**config.mk**
```make
export PLATFORM = ihp-sg13g2
export DESIGN_NAME = quantum_scheduler
export DESIGN_NICKNAME = d
export VERILOG_FILES = /design/src/rtl/quantum_scheduler_pkg.sv /design/src/rtl/quantum_scheduler_qnt_down_counter.sv /design/src/rtl/quantum_scheduler.sv
export SDC_FILE = /design/constraint.sdc
export NUM_CORES = 1
export LEC_CHECK = 0
export BUFFER_PORTS_ARGS = -buffer_cell sg13g2_buf_2
export CAP_MARGIN = 20
export CORE_MARGIN = 20
export CORE_UTILIZATION = 52
export DETAILED_ROUTE_END_ITERATION = 16
export GPL_ROUTABILITY_DRIVEN = 0
export PLACE_DENSITY = 0.82
export SYNTH_ARGS = -nofsm -noshare
export SYNTH_HDL_FRONTEND = slang
export SYNTH_SLANG_ARGS = --single-unit
```
**constraint.sdc**
```tcl
create_clock -name clk -period 1.5 [get_ports clk]
set_input_delay 0.075 -clock clk [delete_from_list [all_inputs] [get_ports clk]]
set_output_delay 0.075 -clock clk [all_outputs]
set_load 0.05 [all_outputs]
```
**src/rtl/quantum_scheduler_pkg.sv**
```systemverilog
// Processor-wide control package: scheduler state encoding, datapath widths
// and the control-unit opcodes that drive the preemption timer.
package quantum_scheduler_pkg;

  localparam int QW              = 16;
  localparam int PCW             = 32;
  localparam int DEFAULT_QUANTUM = 100;

  typedef enum logic [1:0] {
    IDLE    = 2'd0,
    COUNT   = 2'd1,
    PENDING = 2'd2
  } qnt_state_t;

  // Control-unit opcodes that touch the scheduler.
  localparam logic [5:0] OP_WRITEI  = 6'h2A;
  localparam logic [5:0] OP_WRITEPC = 6'h2B;
  localparam logic [5:0] OP_RSTQNT  = 6'h2C;

endpackage

```
**src/rtl/quantum_scheduler_qnt_down_counter.sv**
```systemverilog
// Loadable down counter for the remaining quantum; saturates at zero and
// flags the cycle on which an enabled decrement reaches zero.
module qnt_down_counter #(
  parameter int W = 16
) (
  input  logic         clk,
  input  logic         rst_n,
  input  logic         clr,
  input  logic         load,
  input  logic [W-1:0] load_val,
  input  logic         en,
  output logic [W-1:0] count,
  output logic         zero_next
);

  logic [W-1:0] count_reg;

  // Priority clear > load > decrement; never decrements below zero.
  always_ff @(posedge clk or negedge rst_n) begin
    if (!rst_n) begin
      count_reg <= '0;
    end else if (clr) begin
      count_reg <= '0;
    end else if (load) begin
      count_reg <= load_val;
    end else if (en && (count_reg != '0)) begin
      count_reg <= count_reg - W'(1);
    end
  end

  assign count     = count_reg;
  assign zero_next = en && (count_reg == W'(1));

endmodule

```
**src/rtl/quantum_scheduler.sv**
```systemverilog
// Preemption timer: counts unhalted retires of the user process and raises
// intSig when the quantum expires, latching the PC to resume from.
module quantum_scheduler
  import quantum_scheduler_pkg::*;
#(
  parameter int QW              = quantum_scheduler_pkg::QW,
  parameter int PCW             = quantum_scheduler_pkg::PCW,
  parameter int DEFAULT_QUANTUM = quantum_scheduler_pkg::DEFAULT_QUANTUM
) (
  input  logic           clk,
  input  logic           rst_n,
  input  logic           retire,
  input  logic           halt,
  input  logic           rstQnt,
  input  logic           stopQnt,
  input  logic           cfgWe,
  input  logic [QW-1:0]  cfgQuantum,
  input  logic [PCW-1:0] pcNext,
  output logic           intSig,
  output logic [PCW-1:0] epc,
  output logic [QW-1:0]  qntRemain,
  output logic           armed
);

  qnt_state_t     state_reg, state_next;
  logic [PCW-1:0] epc_reg;
  logic [QW-1:0]  quantum_reg;
  logic           cnt_clr, cnt_load, cnt_en, cnt_zero_next, epc_load;
  logic           step;

  assign step = retire && !halt;

  always_comb begin
    state_next = state_reg;
    cnt_clr    = 1'b0;
    cnt_load   = 1'b0;
    cnt_en     = 1'b0;
    epc_load   = 1'b0;
    unique case (state_reg)
      IDLE: begin
        if (rstQnt) begin
          state_next = COUNT;
          cnt_load   = 1'b1;
        end
      end
      COUNT: begin
        if (stopQnt) begin
          state_next = IDLE;
          cnt_clr    = 1'b1;
        end else if (rstQnt) begin
          cnt_load = 1'b1;
        end else if (step) begin
          cnt_en = 1'b1;
          if (cnt_zero_next) begin
            state_next = PENDING;
            epc_load   = 1'b1;
          end
        end
      end
      PENDING: begin
        // Leave only once the control unit has actually taken the interrupt jump.
        if (stopQnt && step) begin
          state_next = IDLE;
        end
      end
      default: state_next = IDLE;
    endcase
  end

  // Reload reads the pre-write quantum_reg, so a same-cycle cfgWe applies next time.
  always_ff @(posedge clk or negedge rst_n) begin
    if (!rst_n) begin
      state_reg   <= IDLE;
      epc_reg     <= '0;
      quantum_reg <= QW'(DEFAULT_QUANTUM);
    end else begin
      state_reg <= state_next;
      if (epc_load) begin
        epc_reg <= pcNext;
      end
      if (cfgWe) begin
        quantum_reg <= (cfgQuantum == '0) ? QW'(1) : cfgQuantum;
      end
    end
  end

  qnt_down_counter #(
    .W (QW)
  ) u_counter (
    .clk       (clk),
    .rst_n     (rst_n),
    .clr       (cnt_clr),
    .load      (cnt_load),
    .load_val  (quantum_reg),
    .en        (cnt_en),
    .count     (qntRemain),
    .zero_next (cnt_zero_next)
  );

  assign intSig = (state_reg == PENDING);
  assign armed  = (state_reg != IDLE);
  assign epc    = epc_reg;

endmodule

```
* Yosys cells after proc, flatten, opt, wreduce, memory -nomap -nowiden
Cells that the tools add are included.
** Word-level totals
- Output and inout port bits :: 50
- Register bits after elaboration :: 66
** Operators by class
- Equal/unequal tests :: 8
- Reductions and logical operators :: 11
- Add/sub/neg operators :: 1
- Mux-type cells :: 25
** Operator list (number)
- 16-bit two-way mux :: 4
- 16-bit by 1-bit == test with 1-bit output (second input constant) :: 1
- 16-bit logical NOT :: 1
- 16-bit nonzero test :: 1
- 16-bit by 1-bit subtractor with 16-bit output (second input constant) :: 1
- 1-bit two-way mux :: 13
- 2-bit two-way mux :: 6
- 3-bit != test (second input constant) :: 3
- 2-bit one-hot mux with 3 select lines :: 1
- 5-bit AND reduction :: 1
- 1-bit logical AND :: 4
- 3-bit nonzero test :: 1
- 2-bit by 1-bit == test with 1-bit output (second input constant) :: 1
- 2-bit == test (second input constant) :: 1
- 2-bit logical NOT :: 1
- 2-bit by 1-bit != test with 1-bit output (second input constant) :: 1
- 2-bit != test (second input constant) :: 1
- 1-bit one-hot mux with 2 select lines :: 1
- 2-bit nonzero test :: 1
- 1-bit logical NOT :: 1

* Depth between registers and ports, before layout
Gate-level depths: netlist (run 1).
- Depth in word-level cells :: 12
- Depth in mapped cells :: 6

* Modules after synthesis
Synthesis (run 1) repeated with hierarchy kept, for this count alone.
** Unflattened totals
- Cell total of the unflattened synthesis :: 281
- Area total of the unflattened synthesis :: 5711.7 um^2
** Modules (own cells, without submodules)
- quantum_scheduler :: cells each 135, seq. area each 2449.4 um^2, instances 1, area each 3659.6 um^2
- qnt_down_counter :: cells each 146, seq. area each 783.8 um^2, instances 1, area each 2052.0 um^2

* Worst setup path before layout (run 1)
Ideal clock, no wire load.
- Path kind :: flip-flop to flip-flop
- Start point :: reg u_counter.count_reg[6], in the netlist u_counter.count[6]
- End point :: reg epc_reg[10], in the netlist epc[10]
- Setup time :: 0.123 ns
- Stages on the path, launching flop included :: 7
- Path buffers :: 2
- Path slack :: 0.091 ns
- Period minus slack after synthesis :: 1.409 ns
- Data arrival time :: 1.286 ns
- Cells stage by stage :: dfrbpq_1 > or4_2 > nor3_2 > and4_1 > buf_8 > buf_16 > mux2_1
** On the way
- Longest elaborated chain between the ends :: 7
** Ends and longest elaborated chain
- start: declaration :: line quantum_scheduler_qnt_down_counter.sv:16 : logic [W-1:0] count_reg;
- start signal: assignment :: line quantum_scheduler_qnt_down_counter.sv:25 : count_reg <= load_val;
- start signal: assignment :: line quantum_scheduler_qnt_down_counter.sv:27 : count_reg <= count_reg - W'(1);
- 16-bit by 1-bit == test with 1-bit output :: line quantum_scheduler_qnt_down_counter.sv:32 : assign zero_next = en && (count_reg == W'(1));
- 1-bit logical AND :: line quantum_scheduler_qnt_down_counter.sv:32
- 1-bit two-way mux :: line quantum_scheduler.sv:54 : if (cnt_zero_next) begin
- 1-bit two-way mux :: line quantum_scheduler.sv:52 : end else if (step) begin
- 1-bit two-way mux :: line quantum_scheduler.sv:50 : end else if (rstQnt) begin
- 1-bit two-way mux :: line quantum_scheduler.sv:47 : if (stopQnt) begin
- 1-bit two-way mux :: line quantum_scheduler.sv:39 : unique case (state_reg)
- end signal: assignment :: line quantum_scheduler.sv:79 : epc_reg <= pcNext;
- end: declaration :: line quantum_scheduler.sv:26 : logic [PCW-1:0] epc_reg;
No other way between the ends.
A chain may end at the register's enable or synchronous reset.

* Final worst setup path (run 1)
- Start point :: reg u_counter.count_reg[7], in the netlist u_counter.count[7]
- End point :: reg epc_reg[31], in the netlist epc[31]
The elaborated chain is that of the path after synthesis.

==> qor.txt, run 1 <==
Largest stage delay, worst path = 0.29 ns
status = finished, violations left
Placeable Area = 10000 um2
initial core utilization = 54.6%
GRT Overall Usage = 8.78%
ratio of cells with drive above 1 in the final layout = 28.3%
startpoint types = flop
Num CTS Buffers = 17
pwr/cell area = 588 nW/um2
I/O Pins = 105
Leak = 212 nW
YS warnings = 1
antenna violations before repair = 0
worst-skew pair later-pin latency = 0.32 ns
number of global-route vias before repair = 2762
required time of the critical path = 1.71 ns
final setup fails = 0
Primary FF master, synth = dfrbpq_1
synthesized netlist cell count = 245
Layout area overhead = 44.0%
unrepaired setup endpoints after global routing = false
I/O Buffers = 104
CP Class = reg2reg
dpl hpwl = 9.37 mm
# H-tree levels = 4
Worst Skew = 0.00305 ns
#FFs+latches synth = 66
clock tree from TritonCTS = done
Tapcell Cnt = 0
Mapped Nets = 300
Max Buffers Root-to-Sink = 2
Routed WL = 13.2 mm
CP endpoint kind = flop
Fmax = 707 MHz
worst slew pin tran = 0.309 ns
drt wl/cell = 28.3 um
Max-Cap Viols = 0
most common cell in the netlist = dfrbpq_1
total number of vias = 2750
fin crit share = 94.2%
ANT nets after route = 0
Slew headroom = 87.7%
cells along the critical path = or4_2, nor3_2, and4_2, buf_2, mux2_2
DIE WIDTH = 143 um
Hold Crit Class = in2reg
peak supply drop = 4.40 mV
Mapped Area = 5480 um2
Pins Over Slew Limit = 0
Syn Area/Cell = 22.4 um2
floorplan row count = 26
grt total ovfl = 0
Yosys cell types = 31
Pre-antenna DRT Iters = 4
# nets final = 509
drt initial violations = 156
Synth top cells by count = 66 x dfrbpq_1, 46 x mux2_1, 18 x a21oi_1, 14 x o21ai_1, 12 x nor2_1
Yosys top cell area share = 59.0%
Overall Power = 4.64 mW
Setup TNS = 0 ns
Data arrival, critical path = 1.62 ns
global-route wire length before repair = 19.3 mm
Yosys top cell by area = dfrbpq_1
die height = 143 um
full die area = 20400 um2
max reg flops = 32
max-fanout violation count = 1
synth top area cells = dfrbpq_1 59%, mux2_1 15%, a21oi_1 3.0%
setup ws final = 0.0865 ns
drt via density = 5.90
clk slew on worst S/H paths = 0.03 ns
largest net degree at the start of global routing = 17
min cycle time layout = 1.41 ns
final hold violation count = 0
dpl ws = 0.0531 ns
# diodes = 0
Clock Sinks = 66
violated checks = max-fanout violations
Seq/Total Area, Yosys = 59.0%
drt drc = 0
Root Driver = buf_4
Critical Path Slowest Stage Cell = or4_2
peak fanout along the critical path = 8
==> per-layer routing <==
layer | up-vias | wire [um] | GRT usage, %
Metal3 | 92 | 5190 | 12.5
Metal5 | - | 0 | 0
Metal2 | 1272 | 7430 | 24.1
Metal1 | 1386 | - | -
Metal4 | 0 | 550 | 0
==> final timing paths <==
check	startpoint	to	slack (ns)	cells past startpoint
worst max-delay path	u_counter.count[7]	epc[31]	0.09	5
worst min-delay path	halt	state_reg[1]	0.05	3
worst max register to register	u_counter.count[7]	epc[31]	0.09	5
worst min register to register	quantum_reg[14]	u_counter.count[14]	0.31	2
max in group asynchronous	rst_n	state_reg[1]	0.63	4
min in group asynchronous	rst_n	u_counter.count[3]	0.33	2
==> area by class of cell <==
cell class	instances	area, um2
repair buffers	201	2160
clock buffers	17	392
flip-flops and latches	66	3230
clock inverters	14	76.2
multi-input cells	163	2010
inverters	5	27.2
fillers	357	2150
==> layout by cell type, fill, tap and decap left out, types with 4 or more instances in the layout <==
| cell type | Yosys | layout |
|---|---|---|
| a22oi_1 | 4 | 4 |
| dfrbpq_1 | 66 | 66 |
| mux2_1 | 46 | 46 |
| nor2b_1 | 4 | 4 |
| nor4_1 | 11 | 11 |
| a21oi_1 | 18 | 18 |
| buf_2 | 1 | 109 |
| nor3_1 | 9 | 9 |
| nand3_1 | 6 | 6 |
| nor2_1 | 12 | 12 |
| inv_1 | 5 | 19 |
| dlygate4sd3_1 | 0 | 55 |
| buf_8 | 1 | 16 |
| o21ai_1 | 14 | 14 |
| buf_1 | 6 | 37 |
| nand2_1 | 10 | 10 |
==> worst max-delay path: cells and delay by family (launching register included) <==
| family | cells | cell delay [ns] |
|---|---|---|
| and+or+nand+nor | 3 | 0.69 |
| DFF | 1 | 0.21 |
| muxes | 1 | 0.21 |
| buffers and inverters | 1 | 0.19 |
==> power by group <==
group          switching (mW)  internal, mW  total [mW]
Sequential             0.0705          2.53        2.60
Clock                   0.505         0.829        1.33
Combinational           0.410         0.294       0.705
==> cell families after synthesis <==
family | count (synthesis) | share of synthesized area [%]
compound gates | 41 | 7.34
xor+xnor | 4 | 1.06
buf+inv | 16 | 4.37
flops | 66 | 59.0
mux | 48 | 16.0
simple gates | 70 | 12.3
==> timing repair <==
action / CTS / global route
hold buffers: 54 / 1
endpoints found under the setup margin: 0 / 22
gates resized for setup: 0 / 1
setup buffers: 0 / 3
endpoints found under the hold margin: 53 / 1
==> through the flow <==
step                      instance area [um2]  hold slack [ns]  cells  util, %
after floorplan                          5480            0.147    245        -
after global placement                   6500            0.220    377     64.7
after detailed placement                 6500            0.224    377     64.7
after CTS                                7850         0.000596    462     78.2
after global routing                     7900           0.0489    466     78.6
final                                    7900           0.0546    466     78.6
Power figures use the tool's default switching activity.
==> run 2: changes to the inputs <==
--- a/config.mk
+++ b/config.mk
@@ -7,7 +7,7 @@
 export LEC_CHECK = 0
 export BUFFER_PORTS_ARGS = -buffer_cell sg13g2_buf_2
 export CAP_MARGIN = 20
-export CORE_MARGIN = 20
+export CORE_MARGIN = 25
 export CORE_UTILIZATION = 52
 export DETAILED_ROUTE_END_ITERATION = 16
 export GPL_ROUTABILITY_DRIVEN = 0
==> qor.txt, run 2 (synthesis results as in run 1) <==
status = finished, violations left
violated checks = max-fanout violations
Setup TNS = 0 ns (unchanged)
# diodes = 0 (unchanged)
max-fanout violation count = 1 (unchanged)
Clock Sinks = 66 (unchanged)
clock share of power = 28.9% (+0.2 points)
Sw Ratio = 21.2% (-0.054 points)
clock tree from TritonCTS = done
dpl hpwl = 9.80 mm (+4.5%)
largest net degree at the start of global routing = 17 (unchanged)
full die area = 23300 um2 (+15%)
CP Class = reg2reg
initial core utilization = 54.6% (unchanged)
pwr/cell area = 590 nW/um2 (+0.41%)
Placeable Area = 10000 um2 (unchanged)
hold slack final = 0.0235 ns (-0.0311 ns)
Max-Cap Viols = 0 (unchanged)
worst-skew pair later-pin latency = 0.33 ns (about the same)
DIE WIDTH = 153 um (+7.0%)
Fmax = 701 MHz (-0.95%)
# nets final = 504 (-0.98%)
Root Driver = buf_4
Slew headroom = 88.6% (+0.88 points)
drt drc = 0 (unchanged)
commonest non-fill, non-tap cell in the layout = buf_2
Largest stage delay, worst path = 0.30 ns (about the same)
Tapcell Cnt = 0 (unchanged)
unrepaired setup endpoints after global routing = false
clk slew on worst S/H paths = 0.03 ns (about the same)
Hold Crit Class = in2reg
I/O Pins = 105 (unchanged)
peak supply drop = 7.03 mV (+60%)
CP endpoint kind = flop
I/O Buffers = 104 (unchanged)
Worst Skew = 0.00371 ns (+0.000665 ns)
worst slew pin tran = 0.287 ns (-0.0221 ns)
antenna violations before repair = 0 (unchanged)
part of the power in registers = 56.2% (about the same)
drt initial violations = 237 (+52%)
combinational power share = 14.9% (-0.3 points)
global-route wire length before repair = 20.0 mm (+3.3%)
max reg flops = 32 (unchanged)
Pre-antenna DRT Iters = 4 (unchanged)
Max Buffers Root-to-Sink = 2 (unchanged)
die height = 153 um (+7.0%)
# H-tree levels = 4 (unchanged)
Pins Over Slew Limit = 0 (unchanged)
floorplan row count = 26 (unchanged)
final setup fails = 0 (unchanged)
Int Pwr = 3.65 mW (-0.24%)
required time of the critical path = 1.71 ns (about the same)
fin crit share = 95.1% (+0.90 points)
drt wl/cell = 28.8 um (+2.0%)
Critical Path Slowest Stage Cell = or4_2
grt total ovfl = 0 (unchanged)
most frequent cells in the layout = 108 x buf_2, 66 x dfrbpq_1, 53 x dlygate4sd3_1, 46 x mux2_1, 35 x buf_1
delay-heaviest family, CP = simple AND/OR/NAND/NOR gates
ratio of cells with drive above 1 in the final layout = 28.4% (+0.090 points)
startpoint types = flop
ANT nets after route = 0 (unchanged)
Switching Power = 980 uW (-0.56%)
total number of vias = 2702 (-1.7%)
Leak = 214 nW (+0.72%)
GRT Overall Usage = 7.84% (-0.94 points)
Routed WL = 13.3 mm (+0.87%)
Layout area overhead = 43.0%
cells along the critical path = or4_2, nor3_2, and4_2, buf_1, mux2_1
peak fanout along the critical path = 8 (unchanged)
drt via density = 5.86 (-0.68%)
number of global-route vias before repair = 2773 (+0.40%)
Data arrival, critical path = 1.63 ns (about the same)
min cycle time layout = 1.43 ns (+0.0136 ns)
final hold violation count = 0 (unchanged)
WP buf/inv = 1 (unchanged)
Num CTS Buffers = 17 (unchanged)
[run 2: cell types whose count changed in the layout (fill, tap and decap cells not counted), sizes merged]
cell,before,now
buf,163,160
dlygate4sd3,55,53
[run 2: through the flow]
stage | area, um2 | utilization, % | total power [mW] | std cells | worst slack [ns]
floorplan | 5480 | - | 2.97 | 245 | 0.0909
global placement | 6480 | 64.5 | 3.20 | 374 | 0.0496
detailed placement | 6480 | 64.5 | 3.22 | 374 | 0.0406
global route | 7840 | 78.0 | 4.79 | 461 | 0.0181
CTS | 7800 | 77.6 | 4.64 | 457 | 0.0342
finish | 7840 | 78.0 | 4.63 | 461 | 0.0730
[run 2: metal layers]
layer	vias to the layer above	routed length (um)	part of all wire, %	track usage [%]
Metal1	1384	-	-	-
Metal2	1231	7430	56	21.5
Metal3	84	5200	39	11.0
Metal4	3	620	4.7	0.155
Metal5	-	36	0.27	0
[run 2: worst paths after layout]
kind,start,end,slack [ns],cells after the start
worst min-delay path,halt,state_reg[1],0.02,3
worst max-delay path,u_counter.count[7],epc[3],0.07,5
worst min register to register,quantum_reg[14],u_counter.count[14],0.30,2
min in group asynchronous,rst_n,quantum_reg[11],0.32,2
worst max register to register,u_counter.count[7],epc[3],0.07,5
max in group asynchronous,rst_n,epc[12],0.68,4
[run 2: power by group through the flow]
stage                     clock network (mW)  registers [mW]  logic (mW)
after floorplan                            0            2.78       0.192
after CTS                               1.35            2.60       0.688
after global placement                     0            2.61       0.589
after global routing                    1.43            2.61       0.744
final                                   1.34            2.60       0.691
after detailed placement                   0            2.62       0.599
[run 2: worst register-to-register path: cells and delay by family, from the launching register on]
kind	cells	stage delay, ns
mux	1	0.21
flops	1	0.21
buf+inv	1	0.20
simple gates	3	0.69
[run 2: repair_timing]
item	in CTS	in global routing
gates resized for setup	0	1
hold endpoints to repair	51	2
setup endpoints to repair	0	14
hold buffers	52	1
setup buffers	0	3
[run 2: final cells by class]
| class | instances | area, um2 |
|---|---|---|
| flip-flops and latches | 66 | 3230 |
| inverters | 5 | 27.2 |
| clock inverters | 14 | 76.2 |
| multi-input cells | 163 | 2010 |
| fillers | 371 | 2210 |
| clock buffers | 17 | 392 |
| repair buffers | 196 | 2100 |
==> run 3: changes to the inputs <==
--- a/config.mk
+++ b/config.mk
@@ -8,10 +8,10 @@
 export BUFFER_PORTS_ARGS = -buffer_cell sg13g2_buf_2
 export CAP_MARGIN = 20
 export CORE_MARGIN = 25
-export CORE_UTILIZATION = 52
+export CORE_UTILIZATION = 55
 export DETAILED_ROUTE_END_ITERATION = 16
 export GPL_ROUTABILITY_DRIVEN = 0
-export PLACE_DENSITY = 0.82
+export PLACE_DENSITY = 0.86
 export SYNTH_ARGS = -nofsm -noshare
 export SYNTH_HDL_FRONTEND = slang
 export SYNTH_SLANG_ARGS = --single-unit
==> constraint.sdc (replaced) <==
create_clock -name clk -period 1.7 [get_ports clk]
set_input_delay 0.085 -clock clk [delete_from_list [all_inputs] [get_ports clk]]
set_output_delay 0.085 -clock clk [all_outputs]
set_load 0.05 [all_outputs]
==> qor.txt, run 3 (synthesis results as in run 1) <==
status = finished, violations left
violated checks = max-fanout violations
post-CTS setup buffer count = 0 (unchanged)
min cycle time layout = 1.48 ns (+0.0508 ns)
full die area = 22500 um2 (-3.7%)
ANT nets after route = 0 (unchanged)
Metal4 routed WL = 642 um (+3.5%)
I/O Pins = 105 (unchanged)
Metal2 Usage GRT = 23.2% (+1.7 points)
Largest stage delay, worst path = 0.31 ns (about the same)
Worst Skew = 0.00461 ns (+0.000892 ns)
max reg flops = 32 (unchanged)
Clock Sinks = 66 (unchanged)
I/O Buffers = 104 (unchanged)
Sequential Area = 3230 um2 (unchanged)
required time of the critical path = 1.91 ns (+0.20 ns)
setup ws final = 0.222 ns (+0.149 ns)
Data arrival, critical path = 1.68 ns (+0.05 ns)
Root Driver = buf_4
worst-skew pair later-pin latency = 0.33 ns (about the same)
Max-Cap Viols = 0 (unchanged)
number of global-route vias before repair = 2616 (-5.7%)
fill count = 349 (-5.9%)
dpl ws = 0.235 ns (+0.194 ns)
drt drc = 0 (unchanged)
drt via density = 5.93 (+1.1%)
Hold Crit Class = in2reg
multi-input logic area = 2010 um2 (about the same)
post-CTS resize count = 0 (unchanged)
Max Buffers Root-to-Sink = 2 (unchanged)
Metal4 usage in global routing = 0.147% (-0.0081 points)
ratio of cells with drive above 1 in the final layout = 29.1% (+0.64 points)
startpoint types = flop
cells along the critical path = or4_2, nor3_2, and4_1, buf_2, mux2_2
peak fanout along the critical path = 8 (unchanged)
GR peak layer = Metal2
most frequent cells in the layout = 105 x buf_2, 66 x dfrbpq_1, 50 x dlygate4sd3_1, 46 x mux2_1, 22 x buf_1
commonest non-fill, non-tap cell in the layout = buf_2
Tapcell Cnt = 0 (unchanged)
initial core utilization = 56.2% (+1.6 points)
final setup fails = 0 (unchanged)
clk slew on worst S/H paths = 0.03 ns (about the same)
Slew headroom = 81.2% (-7.3 points)
Critical Path Slowest Stage Cell = and4_1
Metal3 usage = 10.6% (-0.34 points)
Pre-antenna DRT Iters = 4 (unchanged)
dpl hpwl = 9.50 mm (-3.1%)
CP endpoint kind = flop
WP buf/inv = 1 (unchanged)
fin crit share = 86.9% (-8.2 points)
antenna violations before repair = 0 (unchanged)
unrepaired setup endpoints after global routing = false
Placeable Area = 9770 um2 (-2.8%)
Num CTS Buffers = 17 (unchanged)
die height = 150 um (-1.9%)
worst slew pin tran = 0.471 ns (+0.184 ns)
drt initial violations = 207 (-13%)
DIE WIDTH = 150 um (-1.9%)
total number of vias = 2632 (-2.6%)
grt total ovfl = 0 (unchanged)
pwr/cell area = 527 nW/um2 (-11%)
wire length on Metal2 = 7.73 mm (+4.0%)
# H-tree levels = 4 (unchanged)
drt wl/cell = 29.7 um (+3.1%)
Routed WL = 13.2 mm (-0.65%)
floorplan row count = 26 (unchanged)
max-fanout violation count = 1 (unchanged)
Fmax = 677 MHz (-3.4%)
# nets final = 487 (-3.4%)
final hold violation count = 0 (unchanged)
Pins Over Slew Limit = 0 (unchanged)
clock tree from TritonCTS = done
GRT Overall Usage = 8.11% (+0.27 points)
peak supply drop = 4.43 mV (-37%)
Setup TNS = 0 ns (unchanged)
largest net degree at the start of global routing = 17 (unchanged)
Leak = 203 nW (-5.0%)
CP Class = reg2reg
Layout area overhead = 40.7%
# diodes = 0 (unchanged)
DR WL Metal3 = 4.83 mm (-7.1%)
delay-heaviest family, CP = simple AND/OR/NAND/NOR gates
global-route wire length before repair = 19.3 mm (-3.2%)
-- run 3: cell types whose count changed in the layout (fill, tap and decap cells not counted) --
cell	before	now
buf_2	108	105
dlygate4sd3_1	53	50
and4_2	1	0
buf_8	16	18
buf_1	35	22
and4_1	2	3
-- run 3: worst register-to-register path, stage delays in order (launching register included) --
cell and delay, ns:
dfrbpq_1 0.22, or4_2 0.28, nor3_2 0.12, and4_1 0.31, buf_2 0.22, mux2_2 0.21
-- run 3: timing repair --
item / CTS / global route
endpoints found under the hold margin: 50 / 0
hold buffers: 50 / 0
endpoints found under the setup margin: 0 / 0
-- run 3: final cells by class --
class,count,share of cell area (%)
timing repair buffer,179,25.6
inverter,5,0.353
multi-input combinational,163,26.1
clock buffer,17,5.08
sequential,66,41.9
clock inverter,14,0.988
-- run 3: per-stage QoR --
| step | utilization, % | cell area (um2) | instances | total power [mW] | hold slack, ns |
|---|---|---|---|---|---|
| after floorplan | - | 5480 | 245 | 2.62 | 0.157 |
| after global placement | 65.8 | 6430 | 363 | 2.80 | 0.227 |
| after detailed placement | 65.8 | 6430 | 363 | 2.82 | 0.232 |
| after CTS | 79.0 | 7710 | 444 | 4.06 | 0.0199 |
| after global routing | 79.0 | 7710 | 444 | 4.20 | 0.0288 |
| final | 79.0 | 7710 | 444 | 4.07 | 0.0350 |
-- run 3: routing by layer --
layer   vias up  share of wire [%]
Metal5        -                  0
Metal4        0                4.9
Metal1     1339                  -
Metal3       87                 37
Metal2     1206                 59
-- run 3: power by group --
part	internal (mW)	switching, mW
sequential	2.23	0.0848
clock	0.732	0.455
combinational	0.234	0.325
-- run 3: path summary, 6_finish.rpt --
kind	cells past startpoint	end	startpoint	slack, ns
max in group asynchronous	3	epc[15]	rst_n	1.21
hold / removal	3	state_reg[1]	halt	0.03
setup reg to reg	5	epc[0]	u_counter.count[5]	0.22
min in group asynchronous	2	u_counter.count[6]	rst_n	0.13
setup / recovery	5	epc[0]	u_counter.count[5]	0.22
hold reg to reg	2	quantum_reg[5]	quantum_reg[5]	0.31
